===== config.mk =====
export PLATFORM = ihp-sg13g2
export DESIGN_NAME = product_accumulator
export DESIGN_NICKNAME = d
export VERILOG_FILES = /design/src/rtl/product_accumulator_pkg.sv /design/src/rtl/product_accumulator_sat_adder.sv /design/src/rtl/product_accumulator.sv
export SDC_FILE = /design/constraint.sdc
export NUM_CORES = 1
export LEC_CHECK = 0
export BUFFER_PORTS_ARGS = -buffer_cell sg13g2_buf_2
export CAP_MARGIN = 0
export CORE_MARGIN = 20
export CORE_UTILIZATION = 57
export CTS_BUF_LIST = sg13g2_buf_2
export CTS_CLUSTER_DIAMETER = 200
export CTS_CLUSTER_SIZE = 5
export DETAILED_ROUTE_END_ITERATION = 8
export GPL_TIMING_DRIVEN = 0
export HOLD_SLACK_MARGIN = 0.06
export PLACE_DENSITY = 0.82
export SLEW_MARGIN = 15
export SYNTH_ARGS = -nofsm -noshare
export SYNTH_HDL_FRONTEND = slang
export SYNTH_SLANG_ARGS = --single-unit

===== constraint.sdc =====
create_clock -name clk -period 2.1 [get_ports clk]
set_clock_uncertainty 0.2 [all_clocks]
set_input_delay 0.525 -clock clk [delete_from_list [all_inputs] [get_ports clk]]
set_output_delay 0.525 -clock clk [all_outputs]
set_load 0.03 [all_outputs]

===== src/rtl/product_accumulator_pkg.sv =====
// Shared definitions for the product accumulator: state encodings, default widths
// and a constant-evaluable ceiling-log2 helper.
package product_accumulator_pkg;

    localparam logic [1:0] IDLE_ENC  = 2'b00;
    localparam logic [1:0] ACCUM_ENC = 2'b01;
    localparam logic [1:0] HOLD_ENC  = 2'b10;

    localparam int PROD_W_DEF = 8;

    typedef enum logic [1:0] {
        ST_IDLE  = IDLE_ENC,
        ST_ACCUM = ACCUM_ENC,
        ST_HOLD  = HOLD_ENC
    } state_t;

    function automatic int clog2(input int value);
        int r;
        r = 0;
        while ((1 << r) < value) begin
            r = r + 1;
        end
        return r;
    endfunction

endpackage


===== src/rtl/product_accumulator_sat_adder.sv =====
// Unsigned saturating adder: the carry-out of a+b clamps the result to all-ones
// and raises sat for that addition.
module sat_adder #(
    parameter int ACC_W = 10
) (
    input  logic [ACC_W-1:0] a,
    input  logic [ACC_W-1:0] b,
    output logic [ACC_W-1:0] sum,
    output logic             sat
);

    logic [ACC_W:0] raw;

    always_comb begin
        raw = {1'b0, a} + {1'b0, b};
        sat = raw[ACC_W];
        sum = raw[ACC_W] ? {ACC_W{1'b1}} : raw[ACC_W-1:0];
    end

endmodule


===== src/rtl/product_accumulator.sv =====
// Sums LEN accepted multiplier products into a saturating result, then holds it
// with valid/ready until the consumer takes it, backpressuring the producer meanwhile.
//
//   state | meaning
//   IDLE  | empty accumulator, waiting for the first product of a result
//   ACCUM | partial sum held, collecting products until LEN are taken
//   HOLD  | finished result on sum_o, producer stalled until sum_ready_i
module product_accumulator
    import product_accumulator_pkg::*;
#(
    parameter int PROD_W = PROD_W_DEF,
    parameter int LEN    = 4,
    parameter int ACC_W  = 10
) (
    input  logic                      clk,
    input  logic                      rst,
    input  logic                      clear_i,
    input  logic [PROD_W-1:0]         prod_i,
    input  logic                      prod_valid_i,
    output logic                      prod_ready_o,
    output logic [ACC_W-1:0]          sum_o,
    output logic                      sum_valid_o,
    input  logic                      sum_ready_i,
    output logic                      ovf_o,
    output logic [clog2(LEN+1)-1:0]   count_o
);

    localparam int CNT_W = clog2(LEN + 1);
    localparam logic [CNT_W-1:0] LAST_CNT = CNT_W'(LEN - 1);

    state_t           state, state_nx;
    logic [ACC_W-1:0] acc, acc_nx;
    logic [CNT_W-1:0] count, count_nx;
    logic             ovf, ovf_nx;

    logic             accept;
    logic [ACC_W-1:0] prod_ext;
    logic [ACC_W-1:0] add_sum;
    logic             add_sat;

    assign prod_ready_o = (state != ST_HOLD);
    assign accept       = prod_valid_i & prod_ready_o;
    assign prod_ext     = ACC_W'(prod_i);

    sat_adder #(.ACC_W(ACC_W)) u_sat_adder (
        .a   (acc),
        .b   (prod_ext),
        .sum (add_sum),
        .sat (add_sat)
    );

    always_ff @(posedge clk or negedge rst) begin
        if (!rst) begin
            state <= ST_IDLE;
            acc   <= '0;
            count <= '0;
            ovf   <= 1'b0;
        end else begin
            state <= state_nx;
            acc   <= acc_nx;
            count <= count_nx;
            ovf   <= ovf_nx;
        end
    end

    always_comb begin
        state_nx = state;
        acc_nx   = acc;
        count_nx = count;
        ovf_nx   = ovf;
        // clear wins over everything, including a HOLD handshake and a presented product
        if (clear_i) begin
            state_nx = ST_IDLE;
            acc_nx   = '0;
            count_nx = '0;
            ovf_nx   = 1'b0;
        end else begin
            case (state)
                ST_IDLE: begin
                    if (accept) begin
                        acc_nx   = prod_ext;
                        count_nx = CNT_W'(1);
                        ovf_nx   = 1'b0;
                        state_nx = (LEN == 1) ? ST_HOLD : ST_ACCUM;
                    end
                end
                ST_ACCUM: begin
                    if (accept) begin
                        acc_nx   = add_sum;
                        ovf_nx   = ovf | add_sat;
                        count_nx = count + CNT_W'(1);
                        if (count == LAST_CNT) begin
                            state_nx = ST_HOLD;
                        end
                    end
                end
                ST_HOLD: begin
                    if (sum_ready_i) begin
                        state_nx = ST_IDLE;
                        acc_nx   = '0;
                        count_nx = '0;
                        ovf_nx   = 1'b0;
                    end
                end
                default: begin
                    state_nx = ST_IDLE;
                    acc_nx   = '0;
                    count_nx = '0;
                    ovf_nx   = 1'b0;
                end
            endcase
        end
    end

    assign sum_o       = acc;
    assign sum_valid_o = (state == ST_HOLD);
    assign ovf_o       = ovf;
    assign count_o     = count;

endmodule

* After elaboration in Yosys (flattened, before gate mapping)
Index checks and enable logic that the tools add are counted.
** Cells by class
- Add/subtract/negate cells :: 2
- Eq/ne operators :: 8
- Mux-type cells :: 22
- Bitwise operators :: 2
- Reduce and logical (&&, ||, !) cells :: 3
** Operators by type and width (number)
- 10-bit two-way mux :: 5
- 10-bit case mux with 3 select lines :: 1
- 3-bit two-way mux :: 4
- 10-bit by 8-bit adder with 11-bit output :: 1
- 2-bit two-way mux :: 5
- 3-bit inequality test (second input constant) :: 3
- 3-bit case mux with 3 select lines :: 1
- 2-bit case mux with 3 select lines :: 1
- 1-bit two-way mux :: 4
- 4-bit AND reduction :: 1
- 3-bit by 1-bit adder with 3-bit output (second input constant) :: 1
- 3-bit by 2-bit equality test with 1-bit output (second input constant) :: 1
- 3-bit by 2-bit inequality test with 1-bit output (second input constant) :: 1
- 1-bit case mux with 3 select lines :: 1
- 3-bit AND reduction :: 1
- 2-bit by 1-bit equality test with 1-bit output (second input constant) :: 1
- 2-bit equality test (second input constant) :: 1
- 2-bit zero test :: 1
- 2-bit inequality test (second input constant) :: 1
- 1-bit bitwise AND :: 1
- 1-bit OR :: 1
** Word-level totals
- Register bits after elaboration :: 16
- Input bits :: 13
- Output and inout bits :: 16
- Logic and storage cells :: 41

* Logic depth before layout (Yosys ltp)
Gate-level depths: netlist of the first run.
- Depth after elaboration :: 5
- Depth in mapped cells :: 8
- Gate-level depth less buffers :: 7

* Hierarchy
A second synthesis of the first run with hierarchy kept.
** Unflattened totals
- Cell total of the unflattened synthesis :: 180
- Area total of the unflattened synthesis :: 2393.1 sq um
** By module, submodules not included
- product_accumulator :: instances 1, cells each 91, area an instance 1516.8 sq um, seq. area each 783.8 sq um
- sat_adder :: instances 1, cells each 89, area an instance 876.3 sq um, seq. area each 0.0 sq um

* Worst setup path before layout of the first run
OpenSTA, ideal clock, no wires.
- Path type :: input port to flip-flop
- From :: input prod_i[0]
- To :: register acc[6] (netlist: sum_o[6])
- Library setup time :: 0.126 ns
- Arrival time :: 1.409 ns
- Data required time :: 1.774 ns
- Setup slack :: 0.364 ns
- Stages :: 7
- Buffers on the path :: 1
- Path through :: a21o_1 a221oi_1 or4_1 o21ai_1 buf_4 nor4_1 nor4_1
** On the way
- Longest elaborated chain between the ends :: 5
** RTL lines
- from (decl) :: RTL line product_accumulator.sv:18 : input logic [PROD_W-1:0] prod_i,
- 10-bit by 8-bit adder with 11-bit output :: RTL line product_accumulator_sat_adder.sv:15 : raw = {1'b0, a} + {1'b0, b};
- 10-bit two-way mux :: RTL line product_accumulator_sat_adder.sv:17 : sum = raw[ACC_W] ? {ACC_W{1'b1}} : raw[ACC_W-1:0];
- 10-bit two-way mux :: RTL line product_accumulator.sv:88 : if (accept) begin
- 10-bit case mux with 3 select lines :: RTL line product_accumulator.sv:78 : case (state)
- 10-bit two-way mux :: RTL line product_accumulator.sv:72 : if (clear_i) begin
- to (signal assigned) :: RTL line product_accumulator.sv:60 : acc <= acc_nx;
- to (decl) :: RTL line product_accumulator.sv:32 : logic [ACC_W-1:0] acc, acc_nx;
Every way passes these cells. The select of a mux whose other input is x is not followed.
A chain may end at the register's enable or synchronous reset.

* Worst setup path in the final report of the first run
Same ends and word-level chain as after synthesis.

==> out/metrics.cfg, run 1 <==
[sta]
relSlewSlack_pct = 88.0
finalSetupViolCount = 0
final_max_slew_viol_count = 0
fin_crit_sh_pct = 90.6
fmax_mhz = 525
fin_crit_ns = 1.90
drv_fanout = 0
hold_viol = 0
tns_ns = 0
rsz0062_at_grt = no
tightestPinTransition_ns = 0.302

[global_route]
antenna_found_initial = 0
grt_pass1_vias = 1338
grt_usage_pct = 6.88
grt_max_degree = 9
grt_first_pass_wirelength_um = 8240
gr-total-overflow = 0

[synth]
yosys.area.top_type = dfrbpq_1
syn_area_um2 = 2310
synth_top_cell_area_share_pct = 34.0
ys_seq_area_share_pct = 34.0
syn_inst = 164
synth_seq_cells = 16
synthFlopType = dfrbpq_1
synth_common_cells = 21 x o21ai_1, 20 x a21oi_1, 16 x dfrbpq_1
synth_nets = 177
yosys_warnings = 1
yosysMostFrequentCell = o21ai_1
syn_avg_cell_area_um2 = 14.1
synth_cell_types = 32
synth_top_cells_by_area = dfrbpq_1 34%, o21ai_1 8.3%, a21oi_1 7.9%, a21o_1 5.5%, xnor2_1 4.4%

[run_status]
status = complete, no violations

[worst_setup_path]
slowest_delay_ns = 0.30
slowest_stage = a221oi_1
worst-path-buf-inv = 3
crit_fanout = 8
worstPathCellList = buf_2, a21o_1, a221oi_1, or4_1, o21ai_1, buf_4, buf_2, nor4_1, nor4_1
crit_type = input pin to flop
rr_startpoint = sum_o[6]$_DFFE_PN0P_
worstSetupStartpoint = prod_i[0]
endpoint_kind = flop
ff2ff_path_depth = 10
critPathTopFamily = compound AO/OA/AOI/OAI gates
cp.depth = 9
start_kind = input pin
arrival_ns = 1.76
required_ns = 1.96

[drt]
antenna_left = 0
wl_metal3_um = 2150
routed_via_density = 6.62
wl_metal4_um = 170
drt_iter0_drc = 114
wl_um = 5020
drc = 0
wire_per_inst_um = 24.3
metal2_length_um = 2690
firstDrtPassIters = 4
vias = 1363

[cts]
clk_latency_ns = 0.19
cts_max_path_buffers = 2
postCtsSetupBuffers = 0
cts_buffers = 5
ctsHoldBuffers = 0
cts_sinks = 16
cts_tree = done
path_clk_slew_ns = 0.05
cts_resized = 0
cts-root-buf = buf_2
cts-htree-levels = 2

[floorplan]
fp-row-count = 16
io_pins = 29
core_area_um2 = 3830
die_x_um = 104
nWellTaps = 0
die_y_um = 104
start_util_pct = 60.2
die-area_um2 = 10700

[finish]
drive_gt1_share_pct = 21.8
diodes = 0
final_core_util_pct = 69.7
layout.nets = 221
nFillCells = 197
syn_to_final_growth_pct = 15.8

[placement]
numPortBuffers = 27
dp_hpwl_um = 3950
gp_congestion = 0.511

[pwr]
clkPwrFrac_pct = 10.0
p_sw_share_pct = 34.3
p_per_area_nw_per_um2 = 430
seq_power_share_pct = 49.5
max-vdd-ir-drop_mv = 5.35
p_sw_uw = 394
pwr-share-comb_pct = 40.5
static-leakage-power_nw = 85.7
cell_internal_pwr_uw = 754

[min_path]
whs_path_depth = 2
hold_start = ovf_o$_DFFE_PN0P_
hp-class = flop to flop

[job]
drv_cap = 0

-- path summary, 6_finish.rpt --
check,endpoint,slack [ns]
worst max-delay path,sum_o[6]$_DFFE_PN0P_,0.20
worst min-delay path,ovf_o$_DFFE_PN0P_,0.09
worst max register to register,sum_o[6]$_DFFE_PN0P_,0.34
worst min register to register,ovf_o$_DFFE_PN0P_,0.09
max in group asynchronous,sum_o[7]$_DFFE_PN0P_,0.79
min in group asynchronous,sum_o[6]$_DFFE_PN0P_,0.34
-- tightest hold or removal path, delay by kind of cell, from the launching register on --
family	cells	cell delay, ns
flip-flops	1	0.18
AO/OA/AOI/OAI	2	0.08
-- stage by stage --
step	power, mW	setup slack [ns]	hold WS, ns	instances	area [um2]
after global routing	1.21	0.0793	0.111	206	2670
after detailed placement	1.03	-0.0351	0.0761	201	2620
final	1.15	0.197	0.0909	206	2670
after floorplan	0.894	0.364	0.0990	164	2310
after global placement	1.01	0.162	0.0735	191	2550
after CTS	1.15	0.154	0.0909	206	2670
-- placed cells by master (no fill, tap or decap), types with 4 or more instances in the layout --
cell type	n
buf_2	33
o21ai_1	21
a21oi_1	20
dfrbpq_1	16
nor2_1	13
nand2_1	13
buf_1	11
a21o_1	10
xnor2_1	7
inv_1	6
nand3_1	5
a221oi_1	5
nor2b_1	4
or2_1	4
buf_4	4
and3_1	4
xor2_1	4
nor4_1	4
-- state kept, by name, indices dropped and copies added, names as in the netlist --
signal and cells:
ovf_o 1, count_o 3, state 2, sum_o 10
-- power by group through the flow --
| stage | Sequential, mW | Combinational, mW | Clock, mW |
|---|---|---|---|
| finish | 0.568 | 0.465 | 0.115 |
| global route | 0.574 | 0.512 | 0.128 |
| CTS | 0.567 | 0.464 | 0.115 |
| detailed placement | 0.572 | 0.462 | 0 |
| global placement | 0.576 | 0.431 | 0 |
| floorplan | 0.621 | 0.272 | 0 |
-- metal layers --
| metal | up-vias | GRT usage [%] | share of wire (%) |
|---|---|---|---|
| Metal5 | - | 0 | 0.060 |
| Metal4 | 2 | 0 | 3.4 |
| Metal3 | 48 | 10.5 | 43 |
| Metal2 | 628 | 18.0 | 54 |
| Metal1 | 685 | - | - |
-- logic make-up (layout without fill, tap and decap cells) --
kind of cell / Yosys count / count (layout) / share of synthesized area (%)
simple gates: 64 / 64 / 26.1
compound gates: 58 / 58 / 25.7
flops: 16 / 16 / 34.0
buf+inv: 13 / 55 / 5.59
xor+xnor: 11 / 11 / 6.92
mux: 2 / 2 / 1.65
-- layout make-up --
cell class              count  area [um2]  share of cell area [%]
clock buffers               5        45.4                    1.70
multi-input cells         135        1390                    52.2
plain buffers               7        96.2                    3.60
repair buffers             37         319                    12.0
inverters                   6        32.7                    1.22
flip-flops and latches     16         784                    29.3
Power figures use the tool's default switching activity.
==> inputs of run 2 (changes only) <==
Settings changed: REMOVE_ABC_BUFFERS set to 1.
==> run 2 against run 1 <==
  * First-iteration DRC count rose by 3.5%
  * Clock-buffer cell count did not move
  * Clock power barely moved
  * Register-to-register slack got worse by 0.05 ns
  * Sequential power barely moved
  * Via count fell by 4.6%
  * Largest cell class unchanged
  * Largest power group unchanged
==> out/metrics.cfg, run 2 (synthesized netlist as in run 1, its figures left out) <==
[run_status]
status = complete, no violations

[cts]
cts_sinks = 16  ; unchanged
cts_resized = 0  ; unchanged
cts_max_path_buffers = 2  ; unchanged
cts_buffers = 5  ; unchanged
clk_latency_ns = 0.18  ; about the same
cts_tree = done
cts-root-buf = buf_2
cts-htree-levels = 2  ; unchanged
path_clk_slew_ns = 0.05  ; about the same
ctsHoldBuffers = 0  ; unchanged
postCtsSetupBuffers = 0  ; unchanged

[drt]
routed_via_density = 6.50  ; -1.8%
drt_iter0_drc = 118  ; +3.5%
antenna_left = 0  ; unchanged
drc = 0  ; unchanged
vias = 1300  ; -4.6%
wire_per_inst_um = 23.7  ; -2.6%
wl_um = 4740  ; -5.5%
firstDrtPassIters = 4  ; unchanged

[worst_setup_path]
crit_fanout = 8  ; unchanged
endpoint_kind = flop
required_ns = 1.95  ; about the same
rr_startpoint = sum_o[6]$_DFFE_PN0P_
crit_type = input pin to flop
worstSetupStartpoint = prod_i[6]
start_kind = input pin
arrival_ns = 1.81  ; +0.05 ns
ff2ff_path_depth = 8  ; -2

[pwr]
static-leakage-power_nw = 90.6  ; +5.7%
p_per_area_nw_per_um2 = 438  ; +2.0%
total_power_mw = 1.13  ; -1.4%
max-vdd-ir-drop_mv = 6.55  ; +22%

[job]
drv_cap = 0  ; unchanged

[min_path]
hold_start = ovf_o$_DFFE_PN0P_
hp-class = flop to flop
whs_path_depth = 2  ; unchanged

[finish]
largest_reg_flops = 10  ; unchanged
final_area_um2 = 2580  ; -3.3%
layout.nets = 215  ; -2.7%
syn_to_final_growth_pct = 12.0
layout_common_cells = 33 x buf_2, 21 x o21ai_1, 20 x a21oi_1
layout_commonest_cell = buf_2
diodes = 0  ; unchanged
drive_gt1_share_pct = 20.0  ; -1.8 points

[global_route]
grt_usage_pct = 6.55  ; -0.33 points
grt_first_pass_wirelength_um = 7780  ; -5.7%
grt_pass1_vias = 1247  ; -6.8%
gr-total-overflow = 0  ; unchanged
grt_max_degree = 9  ; unchanged
antenna_found_initial = 0  ; unchanged

[floorplan]
die_x_um = 104  ; unchanged
fp-row-count = 16  ; unchanged
die-area_um2 = 10700  ; unchanged
nWellTaps = 0  ; unchanged
core_area_um2 = 3830  ; unchanged
io_pins = 29  ; unchanged
die_y_um = 104  ; unchanged
start_util_pct = 60.2  ; unchanged

[sta]
fin_crit_ns = 1.96  ; +0.0555 ns
hold_viol = 0  ; unchanged
relSlewSlack_pct = 85.3  ; -2.7 points
tightestPinTransition_ns = 0.369  ; +0.0668 ns
rsz0062_at_grt = no
finalSetupViolCount = 0  ; unchanged
drv_fanout = 0  ; unchanged
fmax_mhz = 511  ; -2.8%
final_max_slew_viol_count = 0  ; unchanged
fin_crit_sh_pct = 93.3  ; +2.6 points

[placement]
gp_congestion = 0.484  ; -5.3%
dp_hpwl_um = 3760  ; -4.8%
placed_cell_area_um2 = 2540  ; -3.3%
numPortBuffers = 28  ; +3.7%

## run 2: changes by cell type in the layout (fill, tap and decap cells not counted), sizes merged
cell  change
buf       -6
## run 2: worst paths after layout
path / slack, ns / endpoint
min in group asynchronous: 0.33 / sum_o[6]$_DFFE_PN0P_
hold reg to reg: 0.09 / ovf_o$_DFFE_PN0P_
setup / recovery: 0.14 / sum_o[6]$_DFFE_PN0P_
hold / removal: 0.09 / ovf_o$_DFFE_PN0P_
max in group asynchronous: 0.78 / sum_o[9]$_DFFE_PN0P_
setup reg to reg: 0.29 / sum_o[6]$_DFFE_PN0P_
## run 2: metrics by stage
step	util [%]	cells	setup TNS (ns)	hold WS [ns]	worst slack [ns]
CTS	67.4	200	0	0.0953	0.155
floorplan	-	157	0	0.0990	0.174
global route	67.4	200	0	0.109	0.0313
global placement	64.3	185	-0.0103	0.0722	-0.0103
finish	67.4	200	0	0.0915	0.141
detailed placement	66.2	195	-0.0181	0.0805	-0.0181
## run 2: power by group
part           internal (mW)  switching [mW]
clock network         0.0471          0.0667
registers              0.509          0.0605
logic                  0.187           0.262
total                  0.742           0.389
## run 2: layer usage
layer | wire length, um | track usage, % | vias to the layer above
Metal3 | 2030 | 9.46 | 26
Metal1 | - | - | 673
Metal5 | 0 | 0 | -
Metal2 | 2610 | 17.9 | 601
Metal4 | 97 | 0 | 0
## run 2: critical path, stage by stage
cell and delay, ns:
buf_2 0.06, buf_1 0.15, a21o_1 0.15, a221oi_1 0.07, or3_2 0.21, o21ai_1 0.20
buf_1 0.22, nor4_1 0.09, nor4_1 0.14
## run 2: final cells by class
class,count,area (um2)
timing repair buffer,38,327
clock buffer,5,45.4
sequential,16,784
multi-input combinational,135,1390
fill,200,1250
inverter,6,32.7
==> inputs of run 3 (changes only) <==
Settings changed: SETUP_SLACK_MARGIN set to 0.15.
==> run 3 against run 2 <==
  * First-iteration DRC count grew 8.5%
  * Sequential cell count is the same
  * Sequential power is essentially flat
  * Combinational power is essentially flat
  * Sequential share of layout area shrank 0.11 points
  * Die area is the same
  * Clock power is essentially flat
  * Setup slack gained 0.14 ns
  * Utilization grew 0.24 points
  * Global-route usage is the same
  * Clock-buffer cell count is the same
  * Total power is essentially flat
  * Critical path type unchanged
  * Largest power group unchanged
==> out/metrics.cfg, run 3 (synthesized netlist as in run 1, its figures left out) <==
[drt]
wire_per_inst_um = 23.8  ; +0.19%
metal2_length_um = 2640  ; +1.1%
firstDrtPassIters = 4  ; unchanged
vias = 1296  ; -0.31%
wl_um = 4780  ; +0.70%
wl_metal3_um = 2030  ; -0.15%
drt_iter0_drc = 128  ; +8.5%
wl_metal4_um = 105  ; +8.2%
routed_via_density = 6.45  ; -0.80%
drc = 0  ; unchanged
antenna_left = 0  ; unchanged

[worst_setup_path]
slowest_delay_ns = 0.32  ; +0.10 ns
start_kind = input pin
crit_type = input pin to flop
crit_fanout = 8  ; unchanged
arrival_ns = 1.69  ; -0.12 ns
endpoint_kind = flop
slowest_stage = a221oi_1
required_ns = 1.97  ; +0.02 ns
worstPathCellList = buf_2, a21o_1, a221oi_1, or4_1, o21ai_1, buf_2, nor4_1, nor4_1

[sta]
hold_viol = 0  ; unchanged
fmax_mhz = 548  ; +7.4%
tightestPinTransition_ns = 0.364  ; -0.00443 ns
final_max_slew_viol_count = 0  ; unchanged
relSlewSlack_pct = 85.5  ; +0.18 points
fin_crit_ns = 1.82  ; -0.135 ns
drv_fanout = 0  ; unchanged
rsz0062_at_grt = no
fin_crit_sh_pct = 86.8  ; -6.4 points
finalSetupViolCount = 0  ; unchanged

[cts]
cts_max_path_buffers = 2  ; unchanged
cts-htree-levels = 2  ; unchanged
clk_latency_ns = 0.18  ; about the same
cts_sinks = 16  ; unchanged
ctsHoldBuffers = 0  ; unchanged
cts-root-buf = buf_2
cts_tree = done
cts_buffers = 5  ; unchanged
path_clk_slew_ns = 0.05  ; about the same

[floorplan]
die_x_um = 104  ; unchanged
nWellTaps = 0  ; unchanged
fp-row-count = 16  ; unchanged
die-area_um2 = 10700  ; unchanged
core_area_um2 = 3830  ; unchanged
io_pins = 29  ; unchanged
die_y_um = 104  ; unchanged
start_util_pct = 60.2  ; unchanged

[run_status]
status = complete, no violations

[job]
drv_cap = 0  ; unchanged

[pwr]
p_per_area_nw_per_um2 = 437  ; -0.29%
static-leakage-power_nw = 90.4  ; -0.22%
total_power_mw = 1.13  ; about the same
max-vdd-ir-drop_mv = 6.54  ; about the same

[finish]
nFillCells = 198  ; -1.0%
layout_common_cells = 34 x buf_2, 21 x o21ai_1, 20 x a21oi_1
seq_area_um2 = 784  ; unchanged
layout.nets = 216  ; +0.47%
diodes = 0  ; unchanged
drive_gt1_share_pct = 20.4  ; +0.40 points
syn_to_final_growth_pct = 12.4
final_core_util_pct = 67.6  ; +0.24 points
largest_reg_flops = 10  ; unchanged
multiInputGateArea_um2 = 1390  ; unchanged
final_area_um2 = 2590  ; +0.35%
layout_commonest_cell = buf_2

[placement]
gp_congestion = 0.484  ; unchanged
placed_cell_area_um2 = 2540  ; unchanged
numPortBuffers = 28  ; unchanged
dp_hpwl_um = 3760  ; unchanged

[global_route]
grt.busiest_layer = Metal2
grt_pass1_vias = 1247  ; unchanged
grt_first_pass_wirelength_um = 7780  ; unchanged
grt_max_degree = 9  ; unchanged
grt_use_metal2_pct = 17.9  ; unchanged
grt_usage_pct = 6.55  ; unchanged
gr-total-overflow = 0  ; unchanged
antenna_found_initial = 0  ; unchanged
metal3_usage_pct = 9.46  ; unchanged
grtUsagemetal4_pct = 0  ; unchanged

[min_path]
hp-class = flop to flop

==> run 3: cell types whose count changed in the layout (fill, tap and decap cells not counted), sizes merged <==
cell,delta
buf,+1
==> run 3: cell type report <==
| class | instances | share of cell area, % |
|---|---|---|
| Inverter | 6 | 1.26 |
| Timing Repair Buffer | 39 | 13.0 |
| Sequential cell | 16 | 30.3 |
| Clock buffer | 5 | 1.75 |
| Multi-Input combinational cell | 135 | 53.8 |
==> run 3: routing by layer <==
metal   up-vias  share of wire (%)
Metal3       29                 42
Metal1      676                  -
Metal4        0                2.2
Metal2      591                 55
Metal5        -                  0
==> run 3: timing repair <==
item                                   4_1_cts  5_1_grt
gates resized for setup                      0        1
setup buffers                                0        1
endpoints found under the hold margin        0        0
setup endpoints to repair                    0        3
==> run 3: where the power goes <==
part	internal, mW	total, mW	switching (mW)
logic	0.187	0.449	0.263
clock network	0.0471	0.114	0.0671
registers	0.509	0.569	0.0601
total	0.742	1.13	0.390
==> run 3: worst paths after layout <==
| path | start | endpoint | slack, ns | cells past startpoint |
|---|---|---|---|---|
| worst max register to register | state[1]$_DFFE_PN0P_ | sum_o[7]$_DFFE_PN0P_ | 0.40 | 9 |
| min in group asynchronous | rst | sum_o[6]$_DFFE_PN0P_ | 0.33 | 1 |
| worst min register to register | ovf_o$_DFFE_PN0P_ | ovf_o$_DFFE_PN0P_ | 0.09 | 2 |
| worst min-delay path | ovf_o$_DFFE_PN0P_ | ovf_o$_DFFE_PN0P_ | 0.09 | 2 |
| worst max-delay path | prod_i[0] | sum_o[6]$_DFFE_PN0P_ | 0.28 | 8 |
| max in group asynchronous | rst | sum_o[9]$_DFFE_PN0P_ | 0.78 | 3 |
==> run 3: critical path: cells and delay by family <==
kind            cells  cell delay, ns
compound gates      3            0.51
buf+inv             2            0.21
simple gates        3            0.45
==> run 3: per-stage QoR <==
step / hold slack, ns / setup TNS [ns] / cells / setup WS (ns)
5_1_grt: 0.109 / 0 / 201 / 0.216
4_1_cts: 0.0953 / 0 / 200 / 0.155
3_5_place_dp: 0.0805 / -0.0181 / 195 / -0.0181
6_report: 0.0930 / 0 / 201 / 0.277
2_1_floorplan: 0.0990 / 0 / 157 / 0.174
3_3_place_gp: 0.0722 / -0.0103 / 185 / -0.0103
